File: config.mk
export PLATFORM = ihp-sg13g2
export DESIGN_NAME = puf_scan_master
export DESIGN_NICKNAME = d
export VERILOG_FILES = /design/src/rtl/puf_scan_master.sv
export SDC_FILE = /design/constraint.sdc
export NUM_CORES = 1
export LEC_CHECK = 0
export BUFFER_PORTS_ARGS = -buffer_cell sg13g2_buf_1
export CELL_PAD_IN_SITES_DETAIL_PLACEMENT = 0
export CELL_PAD_IN_SITES_GLOBAL_PLACEMENT = 1
export CORE_UTILIZATION = 50
export CTS_CLUSTER_DIAMETER = 50
export DETAILED_ROUTE_END_ITERATION = 6
export GPL_ROUTABILITY_DRIVEN = 0
export GPL_TIMING_DRIVEN = 1
export PLACE_DENSITY = 0.83
export SETUP_SLACK_MARGIN = 0.05
export SLEW_MARGIN = 10
export SYNTH_ARGS = -nofsm -noshare
export SYNTH_HDL_FRONTEND = slang
export SYNTH_SLANG_ARGS = --single-unit
export TNS_END_PERCENT = 10
File: constraint.sdc
create_clock -name clk -period 2.9 [get_ports clk]
set_clock_uncertainty 0.2 [all_clocks]
set_input_delay 0.435 -clock clk [delete_from_list [all_inputs] [get_ports clk]]
set_output_delay 0.435 -clock clk [all_outputs]
set_load 0.1 [all_outputs]
File: src/rtl/puf_scan_master.sv
// Host-side controller for the PUF macro serial interface: shifts a challenge
// out on si, pulses the evaluation reset, then shifts the response back in.
module puf_scan_master #(
  parameter int CHAL_W      = 16,
  parameter int RESP_W      = 16,
  parameter int EVAL_CYCLES = 8
) (
  input  logic              clk,
  input  logic              rstn,
  input  logic              start,
  input  logic [CHAL_W-1:0] chal,
  input  logic [1:0]        sel_in,
  input  logic [1:0]        len_in,
  output logic              busy,
  output logic [RESP_W-1:0] resp,
  output logic              resp_valid,
  input  logic              resp_ready,
  output logic              si,
  input  logic              so,
  output logic              puf_reset,
  output logic [1:0]        puf_sel,
  output logic [1:0]        length
);

  localparam int MAX_AB = (CHAL_W > RESP_W) ? CHAL_W : RESP_W;
  localparam int MAX_V  = (MAX_AB > EVAL_CYCLES) ? MAX_AB : EVAL_CYCLES;
  localparam int CNT_W  = $clog2(MAX_V + 1);

  typedef enum logic [2:0] {
    IDLE,
    LOAD,
    EVAL,
    CAPTURE,
    DONE
  } state_e;

  state_e              state_q, state_d;
  logic [CNT_W-1:0]    cnt_q, cnt_d;
  logic [CHAL_W-1:0]   chal_sr_q, chal_sr_d;
  logic [RESP_W-1:0]   resp_sr_q, resp_sr_d;
  logic [RESP_W-1:0]   resp_q, resp_d;
  logic                valid_q, valid_d;
  logic                si_q, si_d;
  logic                puf_reset_q, puf_reset_d;
  logic [1:0]          sel_q, sel_d;
  logic [1:0]          len_q, len_d;
  logic [RESP_W-1:0]   resp_shifted;

  // New bits enter at the LSB so the first sampled bit ends up in the MSB.
  assign resp_shifted = (resp_sr_q << 1) | RESP_W'(so);

  always_comb begin
    state_d     = state_q;
    cnt_d       = cnt_q;
    chal_sr_d   = chal_sr_q;
    resp_sr_d   = resp_sr_q;
    resp_d      = resp_q;
    valid_d     = valid_q;
    si_d        = si_q;
    puf_reset_d = puf_reset_q;
    sel_d       = sel_q;
    len_d       = len_q;

    unique case (state_q)
      IDLE: begin
        if (start) begin
          // The MSB goes straight to si so it is visible in the first LOAD cycle.
          si_d      = chal[CHAL_W-1];
          chal_sr_d = chal << 1;
          sel_d     = sel_in;
          len_d     = len_in;
          cnt_d     = CNT_W'(CHAL_W - 1);
          state_d   = LOAD;
        end
      end
      LOAD: begin
        if (cnt_q == '0) begin
          si_d        = 1'b0;
          puf_reset_d = 1'b1;
          cnt_d       = CNT_W'(EVAL_CYCLES - 1);
          state_d     = EVAL;
        end else begin
          si_d      = chal_sr_q[CHAL_W-1];
          chal_sr_d = chal_sr_q << 1;
          cnt_d     = cnt_q - CNT_W'(1);
        end
      end
      EVAL: begin
        if (cnt_q == '0) begin
          puf_reset_d = 1'b0;
          resp_sr_d   = '0;
          cnt_d       = CNT_W'(RESP_W - 1);
          state_d     = CAPTURE;
        end else begin
          cnt_d = cnt_q - CNT_W'(1);
        end
      end
      CAPTURE: begin
        resp_sr_d = resp_shifted;
        if (cnt_q == '0) begin
          resp_d  = resp_shifted;
          valid_d = 1'b1;
          state_d = DONE;
        end else begin
          cnt_d = cnt_q - CNT_W'(1);
        end
      end
      DONE: begin
        if (resp_ready) begin
          valid_d = 1'b0;
          state_d = IDLE;
        end
      end
      default: begin
        state_d = IDLE;
      end
    endcase
  end

  always_ff @(posedge clk or negedge rstn) begin
    if (!rstn) begin
      state_q     <= IDLE;
      cnt_q       <= '0;
      chal_sr_q   <= '0;
      resp_sr_q   <= '0;
      resp_q      <= '0;
      valid_q     <= 1'b0;
      si_q        <= 1'b0;
      puf_reset_q <= 1'b0;
      sel_q       <= 2'b00;
      len_q       <= 2'b00;
    end else begin
      state_q     <= state_d;
      cnt_q       <= cnt_d;
      chal_sr_q   <= chal_sr_d;
      resp_sr_q   <= resp_sr_d;
      resp_q      <= resp_d;
      valid_q     <= valid_d;
      si_q        <= si_d;
      puf_reset_q <= puf_reset_d;
      sel_q       <= sel_d;
      len_q       <= len_d;
    end
  end

  assign busy       = (state_q != IDLE);
  assign resp       = resp_q;
  assign resp_valid = valid_q;
  assign si         = si_q;
  assign puf_reset  = puf_reset_q;
  assign puf_sel    = sel_q;
  assign length     = len_q;

endmodule

After elaboration in Yosys (flattened, before gate mapping)
Cells that the tools add are included.
{ "word_totals": {"register_bits": 62, "word_cells": 64} }
{ "op_classes": {"n_addsub": 1, "eq_ne": 11, "muxes": 24, "bitwise": 1, "n_reduce_logical": 17} }
{ "op_table": {"columns": ["operator", "count"], "rows": [
  ["two-way mux 16 bit", 2],
  ["case mux 16 bit (2 select lines)", 1],
  ["case mux 15 bit (2 select lines)", 1],
  ["two-way mux 5 bit", 4],
  ["case mux 5 bit (4 select lines)", 1],
  ["OR 16 x 1 -> 16 bit", 1],
  ["two-way mux 15 bit", 1],
  ["two-way mux 3 bit", 5],
  ["case mux 3 bit (5 select lines)", 1],
  ["!= test 2 bit (second input constant)", 7],
  ["AND reduction 3 bit", 4],
  ["AND reduction 2 bit", 4],
  ["nonzero test 2 bit", 4],
  ["equality test 3 x 2 -> 1 bit (second input constant)", 2],
  ["case mux 1 bit (2 select lines)", 3],
  ["zero test 5 bit", 1],
  ["two-way mux 1 bit", 5],
  ["AND reduction 5 bit", 1],
  ["subtractor 5 x 1 -> 5 bit (second input constant)", 1],
  ["nonzero test 4 bit", 1],
  ["equality test 3 x 1 -> 1 bit (second input constant)", 1],
  ["equality test 3 bit (second input constant)", 1],
  ["zero test 3 bit", 1],
  ["nonzero test 3 bit", 1]
]} }

Logic depth before layout (Yosys ltp)
Gate-level depths: netlist of run 1.
{ "depth": {"ltp_word": 3, "ltp_mapped": 7} }

Least setup slack after synthesis of run 1
Ideal clock, no wire load.
{ "synth_timing": {"path_kind": "reg-to-output", "from": "register state_q[2]", "to": "output port busy", "arrival_ns": 0.927, "required_ns": 2.265, "setup_slack_ns": 1.338, "stages_incl_launch_ff": 4, "path_buffers": 1, "cell_sequence": "dfrbpq_1 > buf_8 > nor2_1 > nand2_1"} }
{ "synth_via": {"elab_chain_len": 1} }
{ "synth_rtl": {"columns": ["element", "line_no", "source"], "rows": [
  ["start: declaration", "37", "state_e state_q, state_d;"],
  ["start signal: assignment", "133", "state_q <= state_d;"],
  ["nonzero test 3 bit", "146", "assign busy = (state_q != IDLE);"],
  ["end: declaration", "14", "output logic busy,"]
]} }
Every way passes these cells.

Final worst setup path of run 1
{ "layout_timing": {"from": "register state_q[1]", "to": "output port busy"} }
The elaborated chain is that of the path after synthesis.

==> impl_metrics.csv, run 1 <==
group,metric,value,unit
floorplan,taps,0,
logic_synthesis,ys_seq_area_frac,0.595,
clock_network,post-cts-setup-buffers,0,
worst_hold_path,hold_path_depth,2,
power_and_ir_drop,p_int,2470,uW
power_and_ir_drop,ir_worst_vdd,0.00531,V
final_layout,multi_input_area,1780,um^2
timing,fin_crit,1.83,ns
logic_synthesis,ys_ff_latch,61,
critical_path,r2r-end,"chal_sr_q[4]$_DFFE_PN0P_",
critical_path,slowest_stage,"buf_1",
placed_design,numPortBuffers,48,
critical_path,slowest_delay,0.30,ns
critical_path,cp.arrival,1.19,ns
power_and_ir_drop,p_sw_frac,0.292,
detailed_routing,wl_metal2,4.23,mm
logic_synthesis,avgSynthCellArea,23.7,um^2
detailed_routing,ant_nets,0,
critical_path,cp-end-kind,"primary output",
timing,max_slew_margin,0.830,
detailed_routing,metal3WireLength,3.22,mm
critical_path,timing.rr.start,"cnt_q[0]$_DFFE_PN0P_",
detailed_routing,drc,0,
clock_network,clock_sinks,61,
power_and_ir_drop,power_frac_clock,0.184,
global_routing,grt_use_metal4,0,
timing,rsz0062_at_grt,"no",
floorplan,die_h,135,um
timing,tightestPinTransition,0.426,ns
worst_hold_path,min-delay-start,"puf_reset$_DFFE_PN0P_",
timing,final-setup-viol-count,0,
worst_hold_path,worstHoldEndpoint,"puf_reset$_DFFE_PN0P_",
critical_path,ff2ff_path_depth,5,
floorplan,die_w,135,um
final_layout,instances_no_fill,290,
clock_network,ctsResizeCount,0,
logic_synthesis,yosysUniqueCellTypes,29,
timing,drv_fanout,1,
timing,maxSlewViolCount,0,
critical_path,r2r_setup_slack,1.10,ns
global_routing,grt_first_pass_wirelength,12.2,mm
global_routing,antenna_found_initial,0,
final_layout,syn_to_final_growth,13.6,%
floorplan,start_util,0.512,
power_and_ir_drop,p_sw,1020,uW
critical_path,criticalPathCategory,"register to primary output",
clock_network,clockBufferDepth,2,
floorplan,rows,26,
power_and_ir_drop,combPwrFrac,0.318,
final_layout,seqCellArea,2990,um^2
clock_network,cts-root-buf,"buf_4",
final_layout,antennaDiodeCount,0,
detailed_routing,viasPerCell,5.91,
logic_synthesis,syn_area,5020,um^2
detailed_routing,dr.first_iter.drc_count,99,
placed_design,dp_cells,270,
logic_synthesis,synth_cells,212,
critical_path,crit_fanout,6,
global_routing,grt_busiest_layer,"Metal2",
global_routing,gr-usage-metal3,0.0954,
power_and_ir_drop,seq_power_share,0.497,
global_routing,grt_use_total,0.0610,
final_layout,final_area,5700,um^2
clock_network,cts_tree,"built",
outcome,status,"finished, violations left",
timing,fin_ws,1.07,ns
floorplan,core_area,9810,um^2
detailed_routing,wl,7.45,mm
global_routing,grt_pass1_vias,1893,
logic_synthesis,ys_warn_count,1,
power_and_ir_drop,power,3490,uW
critical_path,startpoint_type,"register",
placed_design,dp_slack,1.12,ns
final_layout,fillCellCount,512,
global_routing,grt.overflow.total,0,
clock_network,cts.htree.levels,4,
critical_path,cp_cell_sequence,"nor2_1 -> nand2_1 -> buf_1",
final_layout,nets,314,
global_routing,gr-usage-metal2,0.155,
detailed_routing,wl_per_cell,25.7,um
clock_network,cts_hold_buf,0,
timing,fmax,548,MHz
outcome,violations,"max-fanout violations",
logic_synthesis,dominantRegCellSynth,"dfrbpq_1",
critical_path,worstPathRequired,2.27,ns
floorplan,die-area,18300,um^2
timing,tns,0,ns
flow_run,max_cap_violations,0,
clock_network,cts_made_buffers,17,
detailed_routing,drt-pass1-iter-count,4,
placed_design,hpwl,5.69,mm
timing,timing_hold_violations_final,0,
clock_network,insertion_delay,0.33,ns
global_routing,grt_max_degree,17,
power_and_ir_drop,pwr_density_cell,612,nW/um^2
detailed_routing,vias,1713,
power_and_ir_drop,leakage,0.292,uW
final_layout,drive_gt1_frac,0.107,
clock_network,clkTransAtPathRegs,0.03,ns
worst_hold_path,hold_class,"register to register",
detailed_routing,wl_metal4,0,um
floorplan,io_pins,49,
placed_design,place_area,5290,um^2
logic_synthesis,synth_nets,237,
timing,timing.final.crit_share,0.630,
[cells in the final DEF, fill, tap and decap left out, drive strengths merged]
cell,n
a21o,17
a21oi,5
a221oi,1
a22oi,2
and2,18
buf,85
dfrbpq,61
inv,9
mux2,50
nand2,5
nand2b,5
nand3,2
nand3b,1
nor2,7
nor2b,2
nor3,1
nor4,2
o21ai,12
or2,4
xnor2,1
[cell families (layout without fill, tap and decap cells)]
group / after synthesis / in the layout / share of synthesized area
AO/OA/AOI/OAI: 37 / 37 / 0.0809
buffers and inverters: 16 / 94 / 0.0506
multiplexers: 50 / 50 / 0.184
flip-flops: 61 / 61 / 0.595
XOR/XNOR: 1 / 1 / 0.00289
AND/OR/NAND/NOR: 47 / 47 / 0.0864
[final cells by class]
class                           instances  area share
Timing Repair Buffer                   68      0.0866
Inverter                                6     0.00573
Sequential cell                        61       0.524
Clock buffer                           17      0.0687
Clock inverter                          3     0.00286
Multi-Input combinational cell        135       0.312
[worst max-delay path, delay by kind of cell, from the launching register on]
| kind | cells | cell delay (ns) |
|---|---|---|
| simple gates | 2 | 0.34 |
| buf+inv | 1 | 0.30 |
| flops | 1 | 0.22 |
[Yosys cell counts, types with 2 or more instances]
master	count	area, um^2
dfrbpq_1	61	2990
mux2_1	41	744
and2_1	18	163
a21o_1	17	216
o21ai_1	12	109
mux2_2	9	180
inv_1	6	32.7
nor2_1	6	43.5
a21oi_1	5	45.4
nand2b_1	5	45.4
nand2_1	4	29.0
buf_4	3	43.5
buf_8	3	70.8
a22oi_1	2	21.7
buf_16	2	90.7
nand3_1	2	18.1
nor2b_1	2	18.1
or2_1	2	18.1
or2_2	2	21.8
[power by group through the flow]
stage          logic [uW]  registers (uW)  clock network [uW]
2_1_floorplan         683            2060                   0
3_3_place_gp         1100            1750                   0
3_5_place_dp         1120            1750                   0
4_1_cts              1120            1740                 652
5_1_grt              1200            1770                 689
6_report             1110            1740                 643
[how the worst max path moves through the flow]
stage               slack [ns]              startpoint                  endpoint
finish                    1.07  state_q[1]$_DFFE_PN0P_                      busy
detailed placement        1.12    cnt_q[0]$_DFFE_PN0P_  chal_sr_q[5]$_DFFE_PN0P_
global placement          1.17    cnt_q[0]$_DFFE_PN0P_  chal_sr_q[6]$_DFFE_PN0P_
global route              0.98  state_q[1]$_DFFE_PN0P_                      busy
CTS                       1.06  state_q[1]$_DFFE_PN0P_                      busy
floorplan                 1.34  state_q[2]$_DFFE_PN0P_                      busy
[sequential cells by signal, summed over array words and instances (netlist names)]
signal / cells
resp: 16
chal_sr_q: 15
resp_sr_q: 15
cnt_q: 5
state_q: 3
length: 2
puf_sel: 2
puf_reset: 1
resp_valid: 1
si: 1
[metal layers]
| metal | part of all wire | up-vias |
|---|---|---|
| Metal5 | 0 | - |
| Metal4 | 0 | 0 |
| Metal3 | 0.43 | 2 |
| Metal2 | 0.57 | 766 |
| Metal1 | - | 945 |
[through the flow]
step,util,hold slack (ns)
after floorplan,-,0.0759
after global placement,0.539,0.0815
after detailed placement,0.539,0.0950
after CTS,0.581,0.0966
after global routing,0.581,0.0840
final,0.581,0.0959
Power figures use the tool's default switching activity.
==> run 2: changes to the inputs <==
- ABC_AREA: default -> 1
- CORE_UTILIZATION: 50 -> 40
- PLACE_DENSITY: 0.83 -> 0.74
- clock period: 2.9 -> 1.67 ns (I/O delays scaled with it)
==> run 2 against run 1 <==
  * The flow finishes with violations (negative hold slack, max-fanout violations)
  * Sequential share of layout area decreased by 4.2 points
  * Final area increased by 8.7%
  * Non-clock buffer count grew 33
  * Sequential power up 47%
  * Clock-buffer cell count unchanged
  * Sequential cell count did not move
  * Routed wire length rose by 19%
  * Power up 40%
  * Synthesized area grew 0.43%
  * First-iteration DRC count rose by 8.1%
==> impl_metrics.csv, run 2 <==
group,metric,value,unit
critical_path,crit_fanout,8,
detailed_routing,metal3WireLength,4.00,mm
clock_network,cts_made_buffers,17,
clock_network,cts_tree,"built",
timing,final-setup-viol-count,0,
clock_network,clkTransAtPathRegs,0.03,ns
logic_synthesis,syn_area,5040,um^2
floorplan,taps,0,
floorplan,start_util,0.411,
critical_path,startpoint_type,"register",
flow_run,max_cap_violations,0,
detailed_routing,ant_nets,0,
timing,rsz0062_at_grt,"no",
power_and_ir_drop,power_frac_clock,0.231,
detailed_routing,vias,2240,
clock_network,clock_sinks,61,
logic_synthesis,ys_warn_count,1,
power_and_ir_drop,p_sw,1330,uW
final_layout,largest_reg_flops,16,
critical_path,cp_cell_sequence,"nor2_1 -> nand2_1 -> buf_2",
final_layout,final_cell_mix,"79 x buf_1, 61 x dfrbpq_1, 48 x o21ai_1, 46 x inv_1, 45 x nand2_1",
logic_synthesis,ys_seq_area_frac,0.593,
detailed_routing,viasPerCell,5.45,
timing,timing_hold_violations_final,1,
outcome,violations,"negative hold slack, max-fanout violations",
critical_path,worstPathRequired,1.22,ns
global_routing,antenna_found_initial,0,
critical_path,critPathTopFamily,"flip-flops",
clock_network,post-cts-setup-buffers,0,
final_layout,antennaDiodeCount,0,
critical_path,cp-end-kind,"primary output",
floorplan,core_area,12300,um^2
timing,fin_crit,1.43,ns
detailed_routing,wl_per_cell,21.5,um
placed_design,hpwl,6.64,mm
critical_path,cp.arrival,0.98,ns
logic_synthesis,avgSynthCellArea,16.6,um^2
clock_network,cts.htree.levels,4,
logic_synthesis,synth.most_common_cell,"dfrbpq_1",
detailed_routing,wl_metal2,4.70,mm
critical_path,criticalPathCategory,"register to primary output",
critical_path,path_buf_inv,1,
global_routing,grt_max_degree,17,
floorplan,die_h,147,um
logic_synthesis,synth_cells,304,
floorplan,die_w,147,um
final_layout,drive_gt1_frac,0.0754,
logic_synthesis,synth_common_cells,"61 x dfrbpq_1, 48 x o21ai_1, 45 x nand2_1",
timing,tns,0,ns
final_layout,syn_to_final_growth,22.8,%
critical_path,slowest_delay,0.25,ns
timing,maxSlewViolCount,0,
global_routing,grt_use_total,0.0599,
timing,timing.final.crit_share,0.859,
detailed_routing,drc,0,
power_and_ir_drop,p_sw_frac,0.274,
detailed_routing,wl,8.85,mm
floorplan,rows,29,
power_and_ir_drop,p_int,3540,uW
power_and_ir_drop,seq_power_share,0.524,
logic_synthesis,yosysUniqueCellTypes,23,
worst_hold_path,min-delay-start,"chal[10]",
clock_network,insertion_delay,0.33,ns
global_routing,grt_first_pass_wirelength,14.4,mm
final_layout,mostFrequentLayoutCell,"buf_1",
global_routing,grt_pass1_vias,2413,
power_and_ir_drop,ir_worst_vdd,0.00593,V
floorplan,io_pins,49,
global_routing,grt.overflow.total,0,
critical_path,slowest_stage,"dfrbpq_1",
logic_synthesis,dominantRegCellSynth,"dfrbpq_1",
final_layout,nets,435,
worst_hold_path,hold_class,"input port to register",
clock_network,clockBufferDepth,2,
detailed_routing,dr.first_iter.drc_count,107,
logic_synthesis,ys_ff_latch,61,
timing,fmax,697,MHz
power_and_ir_drop,pwr_density_cell,787,nW/um^2
power_and_ir_drop,leakage,0.412,uW
outcome,status,"finished, violations left",
placed_design,numPortBuffers,48,
critical_path,critPathLaunch,"state_q[2]$_DFFE_PN0P_",
timing,tightestPinTransition,0.426,ns
detailed_routing,wl_metal4,157,um
power_and_ir_drop,combPwrFrac,0.245,
timing,max_slew_margin,0.830,
critical_path,timing.rr.start,"state_q[1]$_DFFE_PN0P_",
timing,hold-worst-slack,-0.000444,ns
logic_synthesis,synth_area_leaders,"dfrbpq_1 59%, o21ai_1 8.6%, nand2_1 6.5%",
logic_synthesis,synth_top_area_frac,0.593,
logic_synthesis,synth_largest_area_cell,"dfrbpq_1",
logic_synthesis,synth_nets,329,
timing,drv_fanout,1,
clock_network,cts-root-buf,"buf_4",
detailed_routing,drt-pass1-iter-count,4,
floorplan,die-area,21700,um^2
-- run 2: tightest hold or removal path, cell delays in order --
cell and delay [ns]:
buf_1 0.05, nor2_1 0.07, a21oi_1 0.04, nand2_1 0.04
o21ai_1 0.04
-- run 2: repair_timing --
item / 4_1_cts / 5_1_grt
setup endpoints to repair: 0 / 1
endpoints found under the hold margin: 20 / 0
hold buffers: 18 / 0
gates resized for setup: 0 / 1
-- run 2: routing by layer --
metal	vias to the layer above	GRT usage	share of wire
Metal5	-	0	0
Metal4	0	0.00170	0.018
Metal3	19	0.100	0.45
Metal2	972	0.143	0.53
Metal1	1249	-	-
-- run 2: layout make-up --
class	count	area [um^2]
multi-input cells	186	1660
flip-flops and latches	61	2990
clock buffers	17	392
repair buffers	101	904
fillers	725	6070
clock inverters	3	16.3
inverters	43	234
-- run 2: power by group through the flow --
stage	Clock (uW)	Combinational, uW	Sequential [uW]
final	1130	1190	2550
after global routing	1220	1340	2580
after CTS	1150	1210	2560
after detailed placement	0	1170	2580
after global placement	0	1160	2570
after floorplan	0	674	2810
-- run 2: cell families after synthesis --
family	Yosys count	share of synthesized area
multiplexers	5	0.0180
AND/OR/NAND/NOR	108	0.177
flip-flops	61	0.593
XOR/XNOR	1	0.00288
AO/OA/AOI/OAI	72	0.132
buffers and inverters	57	0.0781
-- run 2: path summary, 6_finish.rpt --
path,depth (start not counted),slack (ns),end
min reg2reg,2,0.09,resp[14]$_DFFE_PN0P_
max reg2reg,7,0.24,chal_sr_q[9]$_DFFE_PN0P_
max in group asynchronous,3,0.85,resp_sr_q[10]$_DFFE_PN0P_
max,3,0.24,busy
min,5,-0.0004,chal_sr_q[11]$_DFFE_PN0P_
min in group asynchronous,2,0.11,state_q[1]$_DFFE_PN0P_
-- run 2: metrics by stage --
step | area [um^2] | setup slack, ns | instances | total power, uW | utilization
4_1_cts | 6190 | 0.102 | 411 | 4920 | 0.505
6_report | 6190 | 0.236 | 411 | 4870 | 0.505
3_3_place_gp | 5490 | 0.242 | 373 | 3730 | 0.448
2_1_floorplan | 5040 | 0.232 | 304 | 3490 | -
3_5_place_dp | 5490 | 0.227 | 373 | 3750 | 0.448
5_1_grt | 6190 | 0.0866 | 411 | 5140 | 0.505
